This run uses the IHP SG13G2 PDK with a modified .lib file. The gates' delay, capacitance and power values were changed, so the results differ from those of the original IHP SG13G2. The other PDK files (.lef, .gds, wire RC) are unchanged.

[config.mk]
export PLATFORM = ihp-sg13g2
export DESIGN_NAME = debounce_sync
export DESIGN_NICKNAME = d
export VERILOG_FILES = /design/src/rtl/debounce_pkg.sv /design/src/rtl/debounce_sync_chain.sv /design/src/rtl/debounce_sync.sv
export SDC_FILE = /design/constraint.sdc
export NUM_CORES = 1
export LEC_CHECK = 0
export BUFFER_PORTS_ARGS = -buffer_cell sg13g2_buf_2
export CORE_AREA = 18 18 81 84
export CTS_BUF_LIST = sg13g2_buf_4 sg13g2_buf_8
export CTS_CLUSTER_DIAMETER = 120
export DETAILED_ROUTE_END_ITERATION = 10
export DIE_AREA = 0 0 99 102
export LIB_FILES = /design/modified/sg13g2_stdcell_typ_1p20V_25C.lib
export MAX_ROUTING_LAYER = Metal4
export SETUP_SLACK_MARGIN = 0.05
export SLEW_MARGIN = 20
export SYNTH_ARGS = -nofsm -noshare
export SYNTH_HDL_FRONTEND = slang
export SYNTH_SLANG_ARGS = --single-unit
[constraint.sdc]
create_clock -name clk -period 0.8 [get_ports clk]
set_input_delay 0.08 -clock clk [delete_from_list [all_inputs] [get_ports clk]]
set_output_delay 0.08 -clock clk [all_outputs]
set_load 0.02 [all_outputs]
[src/rtl/debounce_pkg.sv]
// Shared types and limits for the input-conditioning blocks.
package debounce_pkg;

  typedef enum logic [1:0] {
    STABLE_LOW  = 2'd0,
    WAIT_HIGH   = 2'd1,
    STABLE_HIGH = 2'd2,
    WAIT_LOW    = 2'd3
  } state_t;

  localparam int SYNC_STAGES_MIN = 2;

endpackage

[src/rtl/debounce_sync_chain.sv]
// Plain multi-flop synchronizer for bringing an asynchronous level into clk.
// Kept free of any logic between stages so it can be reused by other
// input-conditioning blocks.
module sync_chain #(
  parameter int   SYNC_STAGES = 2,
  parameter logic RESET_LEVEL = 1'b0
) (
  input  logic clk,
  input  logic rstN,
  input  logic d_async,
  output logic q
);

  logic [SYNC_STAGES-1:0] stages;

  // Shift the asynchronous input through the flop chain; reset loads the idle level.
  always_ff @(posedge clk or negedge rstN) begin
    if (!rstN) begin
      stages <= {SYNC_STAGES{RESET_LEVEL}};
    end else begin
      stages <= {stages[SYNC_STAGES-2:0], d_async};
    end
  end

  assign q = stages[SYNC_STAGES-1];

endmodule

[src/rtl/debounce_sync.sv]
// Synchronizes and debounces a bouncy asynchronous input, producing a clean
// registered level, single-cycle rise/fall pulses and a busy flag while a
// candidate transition is being qualified.
module debounce_sync
  import debounce_pkg::*;
#(
  parameter int   SYNC_STAGES   = 2,
  parameter int   STABLE_CYCLES = 4,
  parameter int   CNT_W         = 16,
  parameter logic RESET_LEVEL   = 1'b0
) (
  input  logic clk,
  input  logic rstN,
  input  logic raw_in,
  input  logic en,
  output logic level_out,
  output logic rise_pulse,
  output logic fall_pulse,
  output logic busy
);

  // The WAIT state is entered with the counter at 1 (the first differing
  // sample already seen), so the move to the opposite stable state happens
  // on the sample that brings the count of differing samples to STABLE_CYCLES.
  localparam logic [CNT_W-1:0] CNT_ONE  = CNT_W'(1);
  localparam logic [CNT_W-1:0] CNT_LAST = CNT_W'(STABLE_CYCLES - 1);
  localparam logic [CNT_W-1:0] CNT_SAT  = CNT_W'(STABLE_CYCLES);
  localparam state_t           RESET_STATE = RESET_LEVEL ? STABLE_HIGH : STABLE_LOW;

  if (SYNC_STAGES < SYNC_STAGES_MIN || SYNC_STAGES > 4) begin : g_bad_sync
    $error("debounce_sync: SYNC_STAGES must be in 2..4");
  end
  if (STABLE_CYCLES < 1 || STABLE_CYCLES > (2**CNT_W) - 1) begin : g_bad_stable
    $error("debounce_sync: STABLE_CYCLES must be in 1..2**CNT_W-1");
  end

  logic             sync_in;
  state_t           state;
  state_t           state_nxt;
  logic [CNT_W-1:0] cnt;
  logic [CNT_W-1:0] cnt_nxt;
  logic             level_nxt;

  sync_chain #(
    .SYNC_STAGES (SYNC_STAGES),
    .RESET_LEVEL (RESET_LEVEL)
  ) u_sync (
    .clk     (clk),
    .rstN    (rstN),
    .d_async (raw_in),
    .q       (sync_in)
  );

  // Next-state logic: nothing moves while en is low, including aborts.
  always_comb begin
    state_nxt = state;
    cnt_nxt   = cnt;
    case (state)
      STABLE_LOW: begin
        if (en && sync_in) begin
          if (STABLE_CYCLES == 1) begin
            state_nxt = STABLE_HIGH;
            cnt_nxt   = '0;
          end else begin
            state_nxt = WAIT_HIGH;
            cnt_nxt   = CNT_ONE;
          end
        end
      end
      WAIT_HIGH: begin
        if (en) begin
          if (!sync_in) begin
            state_nxt = STABLE_LOW;
            cnt_nxt   = '0;
          end else if (cnt >= CNT_LAST) begin
            state_nxt = STABLE_HIGH;
            cnt_nxt   = '0;
          end else if (cnt < CNT_SAT) begin
            cnt_nxt = cnt + CNT_ONE;
          end
        end
      end
      STABLE_HIGH: begin
        if (en && !sync_in) begin
          if (STABLE_CYCLES == 1) begin
            state_nxt = STABLE_LOW;
            cnt_nxt   = '0;
          end else begin
            state_nxt = WAIT_LOW;
            cnt_nxt   = CNT_ONE;
          end
        end
      end
      WAIT_LOW: begin
        if (en) begin
          if (sync_in) begin
            state_nxt = STABLE_HIGH;
            cnt_nxt   = '0;
          end else if (cnt >= CNT_LAST) begin
            state_nxt = STABLE_LOW;
            cnt_nxt   = '0;
          end else if (cnt < CNT_SAT) begin
            cnt_nxt = cnt + CNT_ONE;
          end
        end
      end
      default: begin
        state_nxt = RESET_STATE;
        cnt_nxt   = '0;
      end
    endcase
    level_nxt = (state_nxt == STABLE_HIGH) || (state_nxt == WAIT_LOW);
  end

  // State, counter and all outputs are registered; pulses mark a level change at the same edge.
  always_ff @(posedge clk or negedge rstN) begin
    if (!rstN) begin
      state      <= RESET_STATE;
      cnt        <= '0;
      level_out  <= RESET_LEVEL;
      rise_pulse <= 1'b0;
      fall_pulse <= 1'b0;
      busy       <= 1'b0;
    end else begin
      state      <= state_nxt;
      cnt        <= cnt_nxt;
      level_out  <= level_nxt;
      rise_pulse <= level_nxt & ~level_out;
      fall_pulse <= ~level_nxt & level_out;
      busy       <= (state_nxt == WAIT_HIGH) || (state_nxt == WAIT_LOW);
    end
  end

endmodule

[ihp-sg13g2_excerpts/config.mk]
# Some lines of ihp-sg13g2/config.mk
# A value set with ?= is a default, which the design's own settings replace.
export DONT_USE_CELLS += \
sg13g2_lgcp_1 \
sg13g2_sighold \
sg13g2_slgcp_1 \
sg13g2_dfrbp_2
export IO_PLACER_V ?= Metal2
export IO_PLACER_H ?= Metal3
export MIN_ROUTING_LAYER    ?= Metal2
export MAX_ROUTING_LAYER    ?= Metal5
[ihp-sg13g2_excerpts/tech.lef]
# Some lines of ihp-sg13g2/lef/sg13g2_tech.lef
LAYER Metal2
  TYPE ROUTING ;
  DIRECTION VERTICAL ;
  PITCH 0.48 ;
  WIDTH 0.20 ;
END Metal2
LAYER Metal3
  TYPE ROUTING ;
  DIRECTION HORIZONTAL ;
  PITCH 0.42 ;
  WIDTH 0.20 ;
END Metal3
LAYER Metal4
  TYPE ROUTING ;
  DIRECTION VERTICAL ;
  PITCH 0.48 ;
  WIDTH 0.20 ;
END Metal4
LAYER Metal5
  TYPE ROUTING ;
  DIRECTION HORIZONTAL ;
  PITCH 0.42 ;
  WIDTH 0.20 ;
END Metal5
# Some lines of ihp-sg13g2/lef/sg13g2_stdcell.lef
SITE CoreSite
  CLASS CORE ;
  SIZE 0.48 BY 3.78 ;
END CoreSite
[ihp-sg13g2_excerpts/setRC.tcl]
# Some lines of ihp-sg13g2/setRC.tcl
# Resistance in kohm and capacitance in pF, per um of wire. Final timing uses extracted values instead.
set_layer_rc -layer Metal2 -resistance 2.53519E-03 -capacitance 1.69121E-04
set_layer_rc -layer Metal3 -resistance 1.54329E-03 -capacitance 1.82832E-04
set_layer_rc -layer Metal4 -resistance 6.31424E-04 -capacitance 1.66454E-04
set_layer_rc -layer Metal5 -resistance 6.84051E-04 -capacitance 8.57431E-05
set_wire_rc -signal -resistance 2.07259E-03 -capacitance 1.73072E-04
set_wire_rc -clock -resistance 2.48603E-03 -capacitance 1.44812E-04
[ihp-sg13g2_excerpts/modified/cells.lib]
/* modified .lib: these are not the original PDK's values */
/* An excerpt, not the whole library; the values are the modified ones that the flow read. It holds,
   for a selection of cell families, the type with the most total area after synthesis of run 1.
   Some cells of the worst setup path after synthesis of run 1 are included. Delay tables are given
   for some arcs of that path, cut to the rows and columns near its slews and loads. Of an arc's
   conditions, only those that set its delay on the path are kept. Further tables are examples, with
   their first few index points only. Everything else is left out. */
/* /design/modified/sg13g2_stdcell_typ_1p20V_25C.lib (modified) */
library (sg13g2_stdcell_typ_1p20V_25C) {
  delay_model : table_lookup;
  capacitive_load_unit (1,pf);
  leakage_power_unit : "1pW";
  time_unit : "1ns";
  voltage_unit : "1V";
  nom_voltage : 1.2;
  power_lut_template (POWER_7x7ds1) {
    variable_1 : input_transition_time;
    variable_2 : total_output_net_capacitance;
  }
  lu_table_template (TIMING_DELAY_7x7ds1) {
    variable_1 : input_net_transition;
    variable_2 : total_output_net_capacitance;
  }
  power_lut_template (passive_POWER_7x1ds1) {
    variable_1 : input_transition_time;
  }
  cell (sg13g2_a21o_1) {
    area : 12.7008;
    pin (X) {
      direction : "output";
      function : "((A1*A2)+B1)";
      timing () {
        related_pin : "B1";
        timing_sense : positive_unate;
        timing_type : combinational;
        when : "(A1 * !A2)";
        cell_rise (TIMING_DELAY_7x7ds1) {
          index_1 ("0.0186, 0.0966, 0.174");
          index_2 ("0.001, 0.0234, 0.039");
          values ( \
            "0.0655884, 0.147786, 0.201443", \
            "0.107816, 0.191948, 0.245773", \
            "0.134168, 0.221194, 0.275041" \
          );
        }
      }
    }
    pin (A1) {
      direction : "input";
      capacitance : 0.00290781;
    }
    pin (A2) {
      direction : "input";
      capacitance : 0.00300385;
    }
    pin (B1) {
      direction : "input";
      capacitance : 0.00281584;
    }
  }
  cell (sg13g2_a221oi_1) {
    area : 14.5152;
    cell_leakage_power : 72.6138;
    pin (Y) {
      direction : "output";
      function : "!((A1*A2)+(B1*B2)+C1)";
      timing () {
        related_pin : "A2";
        timing_sense : negative_unate;
        timing_type : combinational;
        when : "(A1 * B1 * !B2 * !C1)";
        cell_rise (TIMING_DELAY_7x7ds1) {
          index_1 ("0.0186, 0.0966");
          index_2 ("0.001, 0.0234");
          values ( \
            "0.14709, 0.394666", \
            "0.184621, 0.433756" \
          );
        }
      }
    }
    pin (A1) {
      direction : "input";
      capacitance : 0.00317421;
    }
    pin (A2) {
      direction : "input";
      capacitance : 0.00321264;
    }
    pin (B1) {
      direction : "input";
      capacitance : 0.00312925;
    }
    pin (B2) {
      direction : "input";
      capacitance : 0.00323203;
    }
    pin (C1) {
      direction : "input";
      capacitance : 0.00305581;
    }
  }
  cell (sg13g2_dfrbpq_1) {
    area : 48.9888;
    cell_leakage_power : 265.468;
    pin (Q) {
      direction : "output";
      function : "IQ";
      timing () {
        related_pin : "CLK";
        timing_sense : non_unate;
        timing_type : rising_edge;
        cell_fall (TIMING_DELAY_7x7ds1) {
          index_1 ("0.0186, 0.0966, 0.174");
          index_2 ("0.0234, 0.039");
          values ( \
            "0.152656, 0.177924", \
            "0.180203, 0.20557", \
            "0.198638, 0.223978" \
          );
        }
      }
    }
    pin (CLK) {
      direction : "input";
      capacitance : 0.00315744;
      internal_power () {
        rise_power (passive_POWER_7x1ds1) {
          index_1 ("0.0186, 0.0966, 0.174");
          values ( \
            "0.0220936, 0.021321, 0.0213738" \
          );
        }
      }
    }
    pin (D) {
      direction : "input";
      capacitance : 0.00161837;
    }
    pin (RESET_B) {
      direction : "input";
      capacitance : 0.00579879;
    }
    ff (IQ,IQN) {
      clear : "RESET_B'";
      clocked_on : "CLK";
      next_state : "D";
    }
  }
  cell (sg13g2_inv_1) {
    area : 5.4432;
    cell_leakage_power : 22.6812;
    pin (Y) {
      direction : "output";
      function : "!(A)";
      timing () {
        related_pin : "A";
        timing_sense : negative_unate;
        timing_type : combinational;
        cell_rise (TIMING_DELAY_7x7ds1) {
          index_1 ("0.0186, 0.0966");
          index_2 ("0.001, 0.0234, 0.039");
          values ( \
            "0.0187139, 0.0772562, 0.116605", \
            "0.0362484, 0.115915, 0.156831" \
          );
        }
      }
    }
    pin (A) {
      direction : "input";
      capacitance : 0.00318287;
    }
  }
  cell (sg13g2_mux2_2) {
    area : 19.9584;
    cell_leakage_power : 235.062;
    pin (X) {
      direction : "output";
      function : "(!S*A0)+(S*A1)";
      timing () {
        related_pin : "A0";
        timing_sense : positive_unate;
        timing_type : combinational;
        cell_rise (TIMING_DELAY_7x7ds1) {
          index_1 ("0.0186, 0.0966, 0.174");
          index_2 ("0.001, 0.0468, 0.078");
          values ( \
            "0.0765097, 0.142598, 0.180178", \
            "0.108536, 0.175004, 0.212522", \
            "0.131802, 0.199666, 0.237172" \
          );
        }
      }
      internal_power () {
        related_pin : "S";
        rise_power (POWER_7x7ds1) {
          index_1 ("0.0186, 0.0966");
          index_2 ("0.001, 0.0468");
          values ( \
            "0.0195052, 0.020677", \
            "0.0194557, 0.0205446" \
          );
        }
      }
    }
    pin (A0) {
      direction : "input";
      capacitance : 0.00340966;
    }
    pin (A1) {
      direction : "input";
      capacitance : 0.00353658;
    }
    pin (S) {
      direction : "input";
      capacitance : 0.00620188;
    }
  }
  cell (sg13g2_nand2b_2) {
    area : 14.5152;
    pin (Y) {
      direction : "output";
      function : "!(!A_N*B)";
      timing () {
        related_pin : "A_N";
        timing_sense : positive_unate;
        timing_type : combinational;
        cell_fall (TIMING_DELAY_7x7ds1) {
          index_1 ("0.0186, 0.0966, 0.174");
          index_2 ("0.001, 0.0468, 0.078");
          values ( \
            "0.0968456, 0.216468, 0.29322", \
            "0.140745, 0.260626, 0.337477", \
            "0.17082, 0.292176, 0.369055" \
          );
        }
      }
    }
    pin (A_N) {
      direction : "input";
      capacitance : 0.00281559;
    }
    pin (B) {
      direction : "input";
      capacitance : 0.00718804;
    }
  }
  cell (sg13g2_nand3_1) {
    area : 9.072;
    cell_leakage_power : 41.8487;
    pin (Y) {
      direction : "output";
      function : "!(A*B*C)";
      internal_power () {
        related_pin : "C";
        rise_power (POWER_7x7ds1) {
          index_1 ("0.0186, 0.0966");
          index_2 ("0.001, 0.0234");
          values ( \
            "0.00267763, 0.0026912", \
            "0.00243591, 0.00256972" \
          );
        }
      }
    }
    pin (A) {
      direction : "input";
      capacitance : 0.00368611;
    }
    pin (B) {
      direction : "input";
      capacitance : 0.00385215;
    }
    pin (C) {
      direction : "input";
      capacitance : 0.00381334;
    }
  }
  cell (sg13g2_nor2_1) {
    area : 7.2576;
    cell_leakage_power : 33.9986;
    pin (Y) {
      direction : "output";
      function : "!(A+B)";
      timing () {
        related_pin : "A";
        timing_sense : negative_unate;
        timing_type : combinational;
        cell_rise (TIMING_DELAY_7x7ds1) {
          index_1 ("0.0186, 0.0966");
          index_2 ("0.001, 0.0234, 0.039");
          values ( \
            "0.0406895, 0.167729, 0.254815", \
            "0.0636423, 0.197919, 0.285297" \
          );
        }
      }
    }
    pin (A) {
      direction : "input";
      capacitance : 0.00304068;
    }
    pin (B) {
      direction : "input";
      capacitance : 0.00291906;
    }
  }
  cell (sg13g2_o21ai_1) {
    area : 9.072;
    cell_leakage_power : 50.656;
    pin (Y) {
      direction : "output";
      function : "!((A1+A2)*B1)";
      timing () {
        related_pin : "A1";
        timing_sense : negative_unate;
        timing_type : combinational;
        cell_rise (TIMING_DELAY_7x7ds1) {
          index_1 ("0.0186, 0.0966, 0.174");
          index_2 ("0.001, 0.0234, 0.039");
          values ( \
            "0.0835519, 0.279534, 0.41373", \
            "0.119185, 0.32004, 0.45459", \
            "0.142355, 0.354706, 0.489749" \
          );
        }
      }
    }
    pin (A1) {
      direction : "input";
      capacitance : 0.00367499;
    }
    pin (A2) {
      direction : "input";
      capacitance : 0.00364125;
    }
    pin (B1) {
      direction : "input";
      capacitance : 0.0034985;
    }
  }
  cell (sg13g2_xor2_1) {
    area : 14.5152;
    cell_leakage_power : 97.953;
    pin (X) {
      direction : "output";
      function : "(A^B)";
      timing () {
        related_pin : "A";
        timing_sense : non_unate;
        timing_type : combinational;
        cell_rise (TIMING_DELAY_7x7ds1) {
          index_1 ("0.0186, 0.0966");
          index_2 ("0.001, 0.0234, 0.039");
          values ( \
            "0.0452192, 0.146814, 0.216395", \
            "0.0672515, 0.172301, 0.242109" \
          );
        }
      }
    }
    pin (A) {
      direction : "input";
      capacitance : 0.0063198;
    }
    pin (B) {
      direction : "input";
      capacitance : 0.00564917;
    }
  }
}
(results with the modified .lib)
---- Word level (Yosys, flattened, before mapping) ----
Cells that the tools add are included.
operators by class
  $add $sub $neg .......................... 1
  $lt $le $gt $ge ......................... 2
  equal/unequal tests ..................... 10
  muxes and demuxes ....................... 18
  bitwise gates (word level) .............. 4
  reductions and logical operators ........ 7
operators by type and width
  kind                                                                 number
  two-way mux 16 bit                                                   8
  one-hot mux 16 bit (4 select lines)                                  1
  adder 16 x 1 -> 16 bit (second input constant)                       1
  greater-or-equal comparator 16 x 2 -> 1 bit (second input constant)  1
  < comparator 16 x 3 -> 1 bit (second input constant)                 1
  two-way mux 2 bit                                                    8
  == test 2 bit (second input constant)                                4
  inequality test 2 bit (second input constant)                        4
  one-hot mux 2 bit (4 select lines)                                   1
  == test 2 x 1 -> 1 bit (second input constant)                       2
  AND reduction 4 bit                                                  1
  AND 1 bit                                                            2
  logical AND 1 bit                                                    2
  zero test 2 bit                                                      1
  logical OR 1 bit                                                     2
  NOT 1 bit                                                            2
  zero test 1 bit                                                      1
storage, ports and cells
  register bits after elaboration ......... 24
  input port bits ......................... 4
  output and inout port bits .............. 4
  logic and storage cells ................. 49

---- Logic depth before layout (Yosys ltp) ----
Gate-level depths: netlist of run 1.
  depth after elaboration ................. 9
  depth in mapped cells ................... 3
  gate-level depth less buffers ........... 3

---- Modules after synthesis ----
Synthesis of run 1 repeated with hierarchy kept, for this count alone.
unflattened totals
  cell total of the unflattened synthesis .. 27
  area, all modules ....................... 593.3 µm²
modules (own cells, without submodules)
  module         instances  cells each  area an instance (µm²)  seq. area each (µm²)
  debounce_sync  1          25          495.3                   293.9
  sync_chain     1          2           98.0                    98.0

---- Least setup slack after synthesis of run 1 ----
Ideal clock, no wire load.
  kind .................................... register to register
  start point ............................. reg state[1]
  end point ............................... reg cnt[1]
  setup time .............................. 0.087 ns
  arrival ................................. 0.617 ns
  data required time ...................... 0.713 ns
  slack ................................... 0.096 ns
  stages on the path, launching flop included .. 4
  path buffers ............................ 0
  clock period less this slack ............ 0.704 ns
  cells stage by stage .................... dfrbpq_1 -> nand2b_2 -> a221oi_1 -> a21o_1
between the ends
  word-level cells in the longest chain between the ends .. 3
  elaborated cells on any way between the ends .. 10
  classes of those cells .................. 7 x eq/ne; 1 x mux; 2 x reduce/logical
RTL lines
  item                                         RTL line              source
  from (decl)                                  debounce_sync.sv:38   state_t state;
  from (signal assigned)                       debounce_sync.sv:125  state <= state_nxt;
  == test 2 bit, or another cell as far along  debounce_sync.sv:58   case (state)
  inequality test 2 bit (no source line)       --
  AND reduction 4 bit (no source line)         --
  to (signal assigned)                         debounce_sync.sv:126  cnt <= cnt_nxt;
  to (decl)                                    debounce_sync.sv:40   logic [CNT_W-1:0] cnt;
Parallel ways exist; a longest one is shown, timed or not.
A chain may end at the register's enable or synchronous reset.

---- Worst setup path in the final report of run 1 ----
Same ends and word-level chain as after synthesis.

---- Use of the excerpt's cells after synthesis of run 1 ----
cells by type
  cell type                     number  area of all instances (µm²)
  dfrbpq_1                      8       391.9
  nand3_1                       3       27.2
  mux2_2                        1       20.0
  o21ai_1                       2       18.1
  a221oi_1                      1       14.5
  nand2b_2                      1       14.5
  nor2_1                        2       14.5
  xor2_1                        1       14.5
  a21o_1                        1       12.7
  inv_1                         1       5.4
  types not in the excerpt (5)  6       59.9
  total                         27      593.3

---- Cell delays on the worst setup path before layout of run 1 ----
Ideal clock, no wire load.
start of the path
  kind .................................... register to register
  launch clock arrival .................... 0.0000 ns
arcs
  cell type  pins      transitions   input transition (ns)  output load (pF)  arc delay (ns)
  dfrbpq_1   CLK to Q  rise to fall  0.0000                 0.0362            0.1668
  nand2b_2   A_N to Y  fall to fall  0.0853                 0.0060            0.1475
  a221oi_1   A2 to Y   fall to rise  0.0450                 0.0029            0.1807
  a21o_1     B1 to X   rise to rise  0.1325                 0.0016            0.1224
end of the path
  arrival ................................. 0.6173 ns
  data required time ...................... 0.7129 ns
  slack ................................... 0.0956 ns

(results with the modified .lib)
==> results of run 1 <==
==> worst max path at each step <==
stage,to,depth (start not counted),slack [ps],from
floorplan,cnt[1],3,100,state[1]
global placement,state[1],2,110,state[0]
detailed placement,cnt[1],3,90,state[1]
CTS,cnt[1],3,80,state[1]
global route,cnt[1],3,9,cnt[1]
finish,cnt[1],3,80,state[1]
==> per-layer routing <==
metal	global-route usage (%)	vias up
Metal1	-	122
Metal2	2.82	85
Metal3	2.79	0
Metal4	0	0
Metal5	-	-
==> worst max-delay path: stages (launching register included) <==
cell and delay [ps]:
dfrbpq_1 160, nand2b_2 140, a221oi_1 200, a21o_1 130
==> stage by stage <==
stage	util, %	instances
3_3_place_gp	16.4	34
2_1_floorplan	-	27
5_1_grt	17.6	37
4_1_cts	17.5	37
6_report	17.6	37
3_5_place_dp	16.4	34
==> cells in the final DEF, fill, tap and decap left out <==
master    netlist  final
nand2b_2        1      1
dfrbpq_1        8      6
a21o_1          1      1
o21ai_1         2      2
nand3b_1        1      1
nand2b_1        2      2
a221oi_1        1      1
xor2_1          1      1
inv_1           1      1
nand3_1         3      3
buf_2           0      7
a21oi_1         1      1
nor2b_1         1      1
nand4_1         1      1
dfrbpq_2        0      2
buf_4           0      3
mux2_2          1      1
nor2_1          2      2
==> flip-flops by register name, indices dropped and copies added (netlist names) <==
| register | count |
|---|---|
| rise_pulse | 1 |
| state | 2 |
| fall_pulse | 1 |
| u_sync.stages | 2 |
| cnt | 2 |
==> power groups by stage <==
| stage | Sequential (W) | Combinational (W) | Clock [W] |
|---|---|---|---|
| 5_1_grt | 0.00146 | 0.000309 | 0.000375 |
| 3_5_place_dp | 0.00144 | 0.000284 | 0 |
| 2_1_floorplan | 0.00145 | 0.000163 | 0 |
| 6_report | 0.00145 | 0.000282 | 0.000355 |
| 3_3_place_gp | 0.00144 | 0.000279 | 0 |
| 4_1_cts | 0.00143 | 0.000286 | 0.000362 |
==> Yosys cell counts <==
library cell	instances	area share [%]
a21o_1	1	2.1
a21oi_1	1	1.5
a221oi_1	1	2.4
dfrbpq_1	8	66
inv_1	1	0.92
mux2_2	1	3.4
nand2b_1	2	3.1
nand2b_2	1	2.4
nand3_1	3	4.6
nand3b_1	1	2.1
nand4_1	1	1.8
nor2_1	2	2.4
nor2b_1	1	1.5
o21ai_1	2	3.1
xor2_1	1	2.4
==> logic make-up (layout without fill, tap and decap cells) <==
kind of cell | Yosys count | count (layout)
compound gates | 5 | 5
xor+xnor | 1 | 1
buf+inv | 1 | 11
flops | 8 | 8
mux | 1 | 1
simple gates | 11 | 11
==> layout make-up <==
type / count / share of cell area, %
clock buffer: 3 / 6.19
inverter: 1 / 0.773
multi-input combinational: 18 / 27.8
sequential: 8 / 56.2
timing repair buffer: 7 / 9.02
==> timing repair <==
action	4_1_cts	5_1_grt
setup endpoints to repair	0	2
setup buffers	0	0
resized for setup	0	2
==> results.cfg, run 1 <==
[run_status]
run_status = completed

[route]
antenna_left = 0
avgRoutedWirePerCell_um = 23.0
drt_first_iter_violations = 13
top_layer = Metal3
metal3WireLength_um = 380
via_per_inst = 5.59
drt_drc_violations_left = 0
firstDrtPassIters = 4
wirelength_um = 852
drt-metal2-wl_um = 472
vias = 207
metal4_length_um = 0

[pwr]
power.total_w = 0.00209
p_comb_share_pct = 13.5
ir_drop_uv = 14200
cellPowerDensity_mw_per_mm2 = 2960
power_frac_clock_pct = 17.0
swShare_pct = 13.7
power_switching_w = 0.000286
power.leakage_nw = 119
internal_power_w = 0.00180
p_seq_share_pct = 69.5

[hold_path]
min_from = raw_in
hp-class = input pin to flop
whs_path_depth = 1
whs_endpoint = u_sync.stages[0]

[worst_setup_path]
rr_worst_depth = 3
worstSetupEndpointType = flop
crit_required_ps = 850
critPathLaunchType = flop
criticalPathCategory = flop to flop
critPathMaxFanout = 5
rr_startpoint = state[1]
r2r_setup_slack_ps = 80
r2r-end = cnt[1]
arrival_ps = 770

[logic_synthesis]
yosys.area_share.xor_xnor_pct = 2.45
synth_comb_area_leader = simple AND/OR/NAND/NOR gates
synth-simple-area-share_pct = 18.0
synth_area_um2 = 593
yosysWarnings = 1
yosysUniqueCellTypes = 15
syn_inst = 27
synth_nets = 31
ys_seq_area_share_pct = 66.1
synthMuxAreaShare_pct = 3.36
synth_compound_area_share_pct = 9.17
synth_seq_cells = 8
syn_avg_cell_area_um2 = 22.0

[finish]
nets = 43
seq_area_um2 = 396
synthToLayoutAreaGrowth_pct = 18.7
diodes = 0
multiInputGateArea_um2 = 196
n_fill_cell = 288
layout-drive-gt1-share_pct = 37.8
design_area_um2 = 704

[sta]
rsz0062_at_grt = true
drv_fanout = 0
finalCritPeriodShare_pct = 89.6
fmax_mhz = 1390
min_period_ps = 717
setup_viol = 0
max_slew.worst_pin.slew_ps = 240
finalClockSkew_ps = 1.31
hold_viol_final = 0
fin_ws_ps = 83.0
drv_slew = 0
timing.setup.tns_ps = 0
maxSlewHeadroom_pct = 90.4
whs_ps = 9.73

[clock_network]
worstSkewPairLatency_ps = 140
h-tree-depth = 1
cts.sinks = 8
cts_buffers = 3
cts_tree = done
hold_buffers = 0
path_clk_slew_ps = 30
root_buffer = buf_4
cts.path.max_buffers = 2

[floorplan]
core_mm2 = 0.00401
die_height_um = 102
taps = 0
top_level_ports = 8
die_x_um = 99
dieArea_mm2 = 0.0101
start_util_pct = 14.8
placementRows = 17

[global_routing]
grt_max_degree = 9
track_usage_pct = 1.94
antenna_found_initial = 0
first_global_vias = 234
grt.overflow.total = 0
grt_first_pass_wirelength_um = 1340

[run]
max_cap_viol_count = 0

[placement]
gp_congestion = 0.586
dp_slack_ps = 86.3
port_buffers = 7
dpl_cell_area_um2 = 657
(Power assumes the default switching activity.)
==> inputs of run 2 (changes only) <==
==> constraint.sdc (replaced) <==
create_clock -name clk -period 0.8 [get_ports clk]
set_input_delay 0.24 -clock clk [delete_from_list [all_inputs] [get_ports clk]]
set_output_delay 0.24 -clock clk [all_outputs]
set_load 0.02 [all_outputs]
(results with the modified .lib)
==> results.cfg, run 2 (synthesis gave the netlist of run 1 again) <==
[route]
top_layer = Metal3
drt_drc_violations_left = 0
metal3WireLength_um = 417
wirelength_um = 923
firstDrtPassIters = 2
metal4_length_um = 0
vias = 228
avgRoutedWirePerCell_um = 23.1
drt_first_iter_violations = 9
via_per_inst = 5.70
drt-metal2-wl_um = 505
antenna_left = 0

[floorplan]
taps = 0
dieArea_mm2 = 0.0101
start_util_pct = 14.8
die_x_um = 99
die_height_um = 102
placementRows = 17
top_level_ports = 8
core_mm2 = 0.00401

[sta]
timing.setup.tns_ps = 0
whs_ps = 142
fmax_mhz = 1420
max_slew.worst_pin.slew_ps = 149
hold_viol_final = 0
maxSlewHeadroom_pct = 94.1
setup_viol = 0
drv_fanout = 0
min_period_ps = 707
drv_slew = 0
finalCritPeriodShare_pct = 88.3
rsz0062_at_grt = false
finalClockSkew_ps = 0.623

[worst_setup_path]
max_stage_delay_ps = 210
critPathLaunchType = flop
critPathMaxFanout = 4
path_cells = nand2b_1 -> a221oi_1 -> a21o_1
cp.depth = 3
crit_family = compound AO/OA/AOI/OAI gates
criticalPathCategory = flop to flop
cp_slowest_cell = a221oi_1
worstSetupEndpointType = flop
arrival_ps = 760
crit_required_ps = 850
rr_worst_depth = 3
crit_buf_inv = 0

[finish]
layout_common_cells = dfrbpq_1, buf_2, nand3_1, buf_4, buf_1
fin_util_pct = 18.0
diodes = 0
layout-drive-gt1-share_pct = 30.0
top_regs = cnt (2), state (2), u_sync.stages (2)
nets = 46
n_fill_cell = 284
layout_commonest_cell = dfrbpq_1
design_area_um2 = 722
synthToLayoutAreaGrowth_pct = 21.7

[global_routing]
grt_max_degree = 9
grt_first_pass_wirelength_um = 1460
grt.overflow.total = 0
first_global_vias = 257
track_usage_pct = 2.04
antenna_found_initial = 0

[clock_network]
h-tree-depth = 1
cts_buffers = 3
cts.path.max_buffers = 2
worstSkewPairLatency_ps = 140
hold_buffers = 0
path_clk_slew_ps = 30
cts_resized = 0
cts_tree = done
root_buffer = buf_4
cts.sinks = 8

[pwr]
power.total_w = 0.00208
ir_drop_uv = 24700
cellPowerDensity_mw_per_mm2 = 2880
power.leakage_nw = 119

[hold_path]
whs_path_depth = 0
hp-class = flop to flop

[placement]
gp_congestion = 0.574
dpl_cell_area_um2 = 671
dp_hpwl_um = 680
port_buffers = 7

[run_status]
run_status = completed

[run]
max_cap_viol_count = 0
[run 2: worst register-to-register path: stages, from the launching register on]
cell	delay, ps
dfrbpq_1	160
nand2b_1	120
a221oi_1	210
a21o_1	130
[run 2: final timing paths]
check	slack (ps)	end	startpoint
max	90	cnt[1]	u_sync.stages[1]
min	140	u_sync.stages[1]	u_sync.stages[0]
max reg2reg	90	cnt[1]	u_sync.stages[1]
min reg2reg	140	u_sync.stages[1]	u_sync.stages[0]
max in group asynchronous	480	state[0]	rstN
min in group asynchronous	300	u_sync.stages[0]	rstN
[run 2: routing by layer]
metal / track usage (%) / vias to the layer above
Metal5: - / -
Metal4: 0 / 0
Metal3: 2.79 / 0
Metal2: 3.15 / 99
Metal1: - / 129
[run 2: layout make-up]
class	instances	area (um^2)	share of cell area, %
multi-input combinational	18	196	27.1
inverter	1	5.44	0.754
clock buffer	3	43.5	6.03
timing repair buffer	10	85.3	11.8
sequential	8	392	54.3
[run 2: what timing repair did]
action | 4_1_cts | 5_1_grt
setup endpoints to repair | 0 | 1
hold endpoints to repair | 0 | 0
setup buffers | 0 | 1
[run 2: per-stage QoR]
step,std cells,worst slack (ps)
floorplan,27,95.6
global placement,36,22.5
detailed placement,36,-10.5
CTS,39,77.0
global route,40,61.4
finish,40,93.4
[run 2: report_power, final]
part,internal [W],switching (W)
combinational,0.000183,0.000111
clock,0.000263,0.0000914
sequential,0.00135,0.0000872
==> inputs of run 3 (changes only) <==
Settings changed: ABC_AREA set to 1.
(results with the modified .lib)
==> results.cfg, run 3 <==
[logic_synthesis]
synth_area_um2 = 622
yosysUniqueCellTypes = 12
yosys.area.top_type = dfrbpq_1
yosysWarnings = 1
synth-simple-area-share_pct = 22.7
yosysMostFrequentCell = dfrbpq_1
syn_inst = 35
synthMuxAreaShare_pct = 0
synth_comb_area_leader = simple AND/OR/NAND/NOR gates
synth_compound_area_share_pct = 4.37
synth_top_area_share_pct = 63.0
synth_commonest_cells = dfrbpq_1, inv_1, nor2_1
synth_nets = 39
yosys-top-cells-area = dfrbpq_1, nor2_1, nand2_1
yosys.area_share.xor_xnor_pct = 4.66
synth_ff_type = dfrbpq_1
ys_seq_area_share_pct = 63.0
syn_avg_cell_area_um2 = 17.8
synth_seq_cells = 8

[clock_network]
cts_setup_buffers = 0
cts_tree = done
path_clk_slew_ps = 30
cts_buffers = 3
root_buffer = buf_4
cts.sinks = 8
h-tree-depth = 1
hold_buffers = 0
worstSkewPairLatency_ps = 140
cts.path.max_buffers = 2
cts_resized = 0

[global_routing]
antenna_found_initial = 0
track_usage_pct = 2.12
grt.overflow.total = 0
grt_first_pass_wirelength_um = 1500
grt_max_degree = 9
first_global_vias = 237

[sta]
hold_viol_final = 0
finalClockSkew_ps = 0.833
maxSlewHeadroom_pct = 95.6
drv_fanout = 0
setup_viol = 0
max_slew.worst_pin.slew_ps = 111
fmax_mhz = 1490
finalCritPeriodShare_pct = 83.8
min_period_ps = 670
timing.setup.tns_ps = 0
rsz0062_at_grt = false
drv_slew = 0

[floorplan]
die_height_um = 102
top_level_ports = 8
placementRows = 17
taps = 0
core_mm2 = 0.00401
dieArea_mm2 = 0.0101
die_x_um = 99
start_util_pct = 15.5

[worst_setup_path]
rr_startpoint = state[0]
criticalPathCategory = flop to output pin
worstSetupEndpointType = output pin
cp-endpoint = level_out
crit_buf_inv = 1
crit_family = flip-flops
crit_start = state[1]
max_stage_delay_ps = 180
critPathLaunchType = flop
rr_worst_depth = 4
r2r_setup_slack_ps = 160
path_cells = buf_2
critPathMaxFanout = 6
crit_required_ps = 560
cp.depth = 1
arrival_ps = 430
r2r-end = state[1]
cp_slowest_cell = dfrbpq_1

[finish]
fin_util_pct = 18.2
synthToLayoutAreaGrowth_pct = 17.2
top_regs = cnt (2), state (2), u_sync.stages (2)
final_cell_count_no_fill = 45
layout-drive-gt1-share_pct = 28.9
diodes = 0
layout_common_cells = dfrbpq_1, buf_2, inv_1, nor2_1, nand2_1
layout_commonest_cell = dfrbpq_1
nets = 51
seq_area_um2 = 392
multiInputGateArea_um2 = 198
n_fill_cell = 297

[route]
drt_first_iter_violations = 4
firstDrtPassIters = 4
avgRoutedWirePerCell_um = 20.7
drt_drc_violations_left = 0
vias = 235
via_per_inst = 5.22
antenna_left = 0
wirelength_um = 931

[pwr]
cellPowerDensity_mw_per_mm2 = 2760
power.leakage_nw = 116
ir_drop_uv = 5790
power.total_w = 0.00201

[placement]
placed_cells_incl_taps = 42
dp_hpwl_um = 762
gp_congestion = 0.586
port_buffers = 7

[run_status]
run_status = completed

[run]
max_cap_viol_count = 0

[hold_path]
hp-class = flop to flop
==> run 3: cell count changes after synthesis, sizes merged, moves of 2 or more <==
| cell | delta |
|---|---|
| nand3 | -3 |
| inv | +5 |
| a21oi | +2 |
| nor2 | +5 |
| o21ai | -2 |
| nand2 | +6 |
| nand2b | -3 |
==> run 3: final cells by class <==
type / instances / area share [%]
sequential: 8 / 53.7
inverter: 6 / 4.48
multi-input combinational: 21 / 27.1
timing repair buffer: 7 / 8.71
clock buffer: 3 / 5.97
==> run 3: where the power goes <==
group          internal (W)  total (W)  switching, W
Combinational      0.000138   0.000274      0.000135
Clock              0.000263   0.000353     0.0000900
Sequential          0.00132    0.00138     0.0000653
Total               0.00172    0.00201      0.000291
==> run 3: metal layers <==
metal | vias to the layer above | GRT usage (%) | part of all wire [%] | wire length [um]
Metal4 | 0 | 0 | 1.4 | 13
Metal5 | - | - | 0 | 0
Metal1 | 136 | - | - | -
Metal3 | 4 | 2.75 | 43 | 404
Metal2 | 95 | 3.43 | 55 | 512
==> run 3: worst min-delay path by stage <==
stage                           startpoint               end  slack [ps]  cells past startpoint
after floorplan           u_sync.stages[0]  u_sync.stages[1]         130                      0
after CTS                 u_sync.stages[0]  u_sync.stages[1]         140                      0
after global routing      u_sync.stages[0]  u_sync.stages[1]         140                      0
after detailed placement  u_sync.stages[0]  u_sync.stages[1]         130                      0
final                     u_sync.stages[0]  u_sync.stages[1]         140                      0
after global placement    u_sync.stages[0]  u_sync.stages[1]         130                      0
==> run 3: kinds of logic after synthesis <==
logic type	count (synthesis)
AO/OA/AOI/OAI	3
XOR/XNOR	2
buffers and inverters	6
flip-flops	8
AND/OR/NAND/NOR	16
==> run 3: stage by stage <==
step / area, um^2 / worst slack, ps / hold slack [ps]
2_1_floorplan: 622 / 189 / 133
3_3_place_gp: 686 / 95.6 / 134
3_5_place_dp: 686 / 45.7 / 134
4_1_cts: 729 / 121 / 140
5_1_grt: 729 / 66.7 / 141
6_report: 729 / 130 / 140
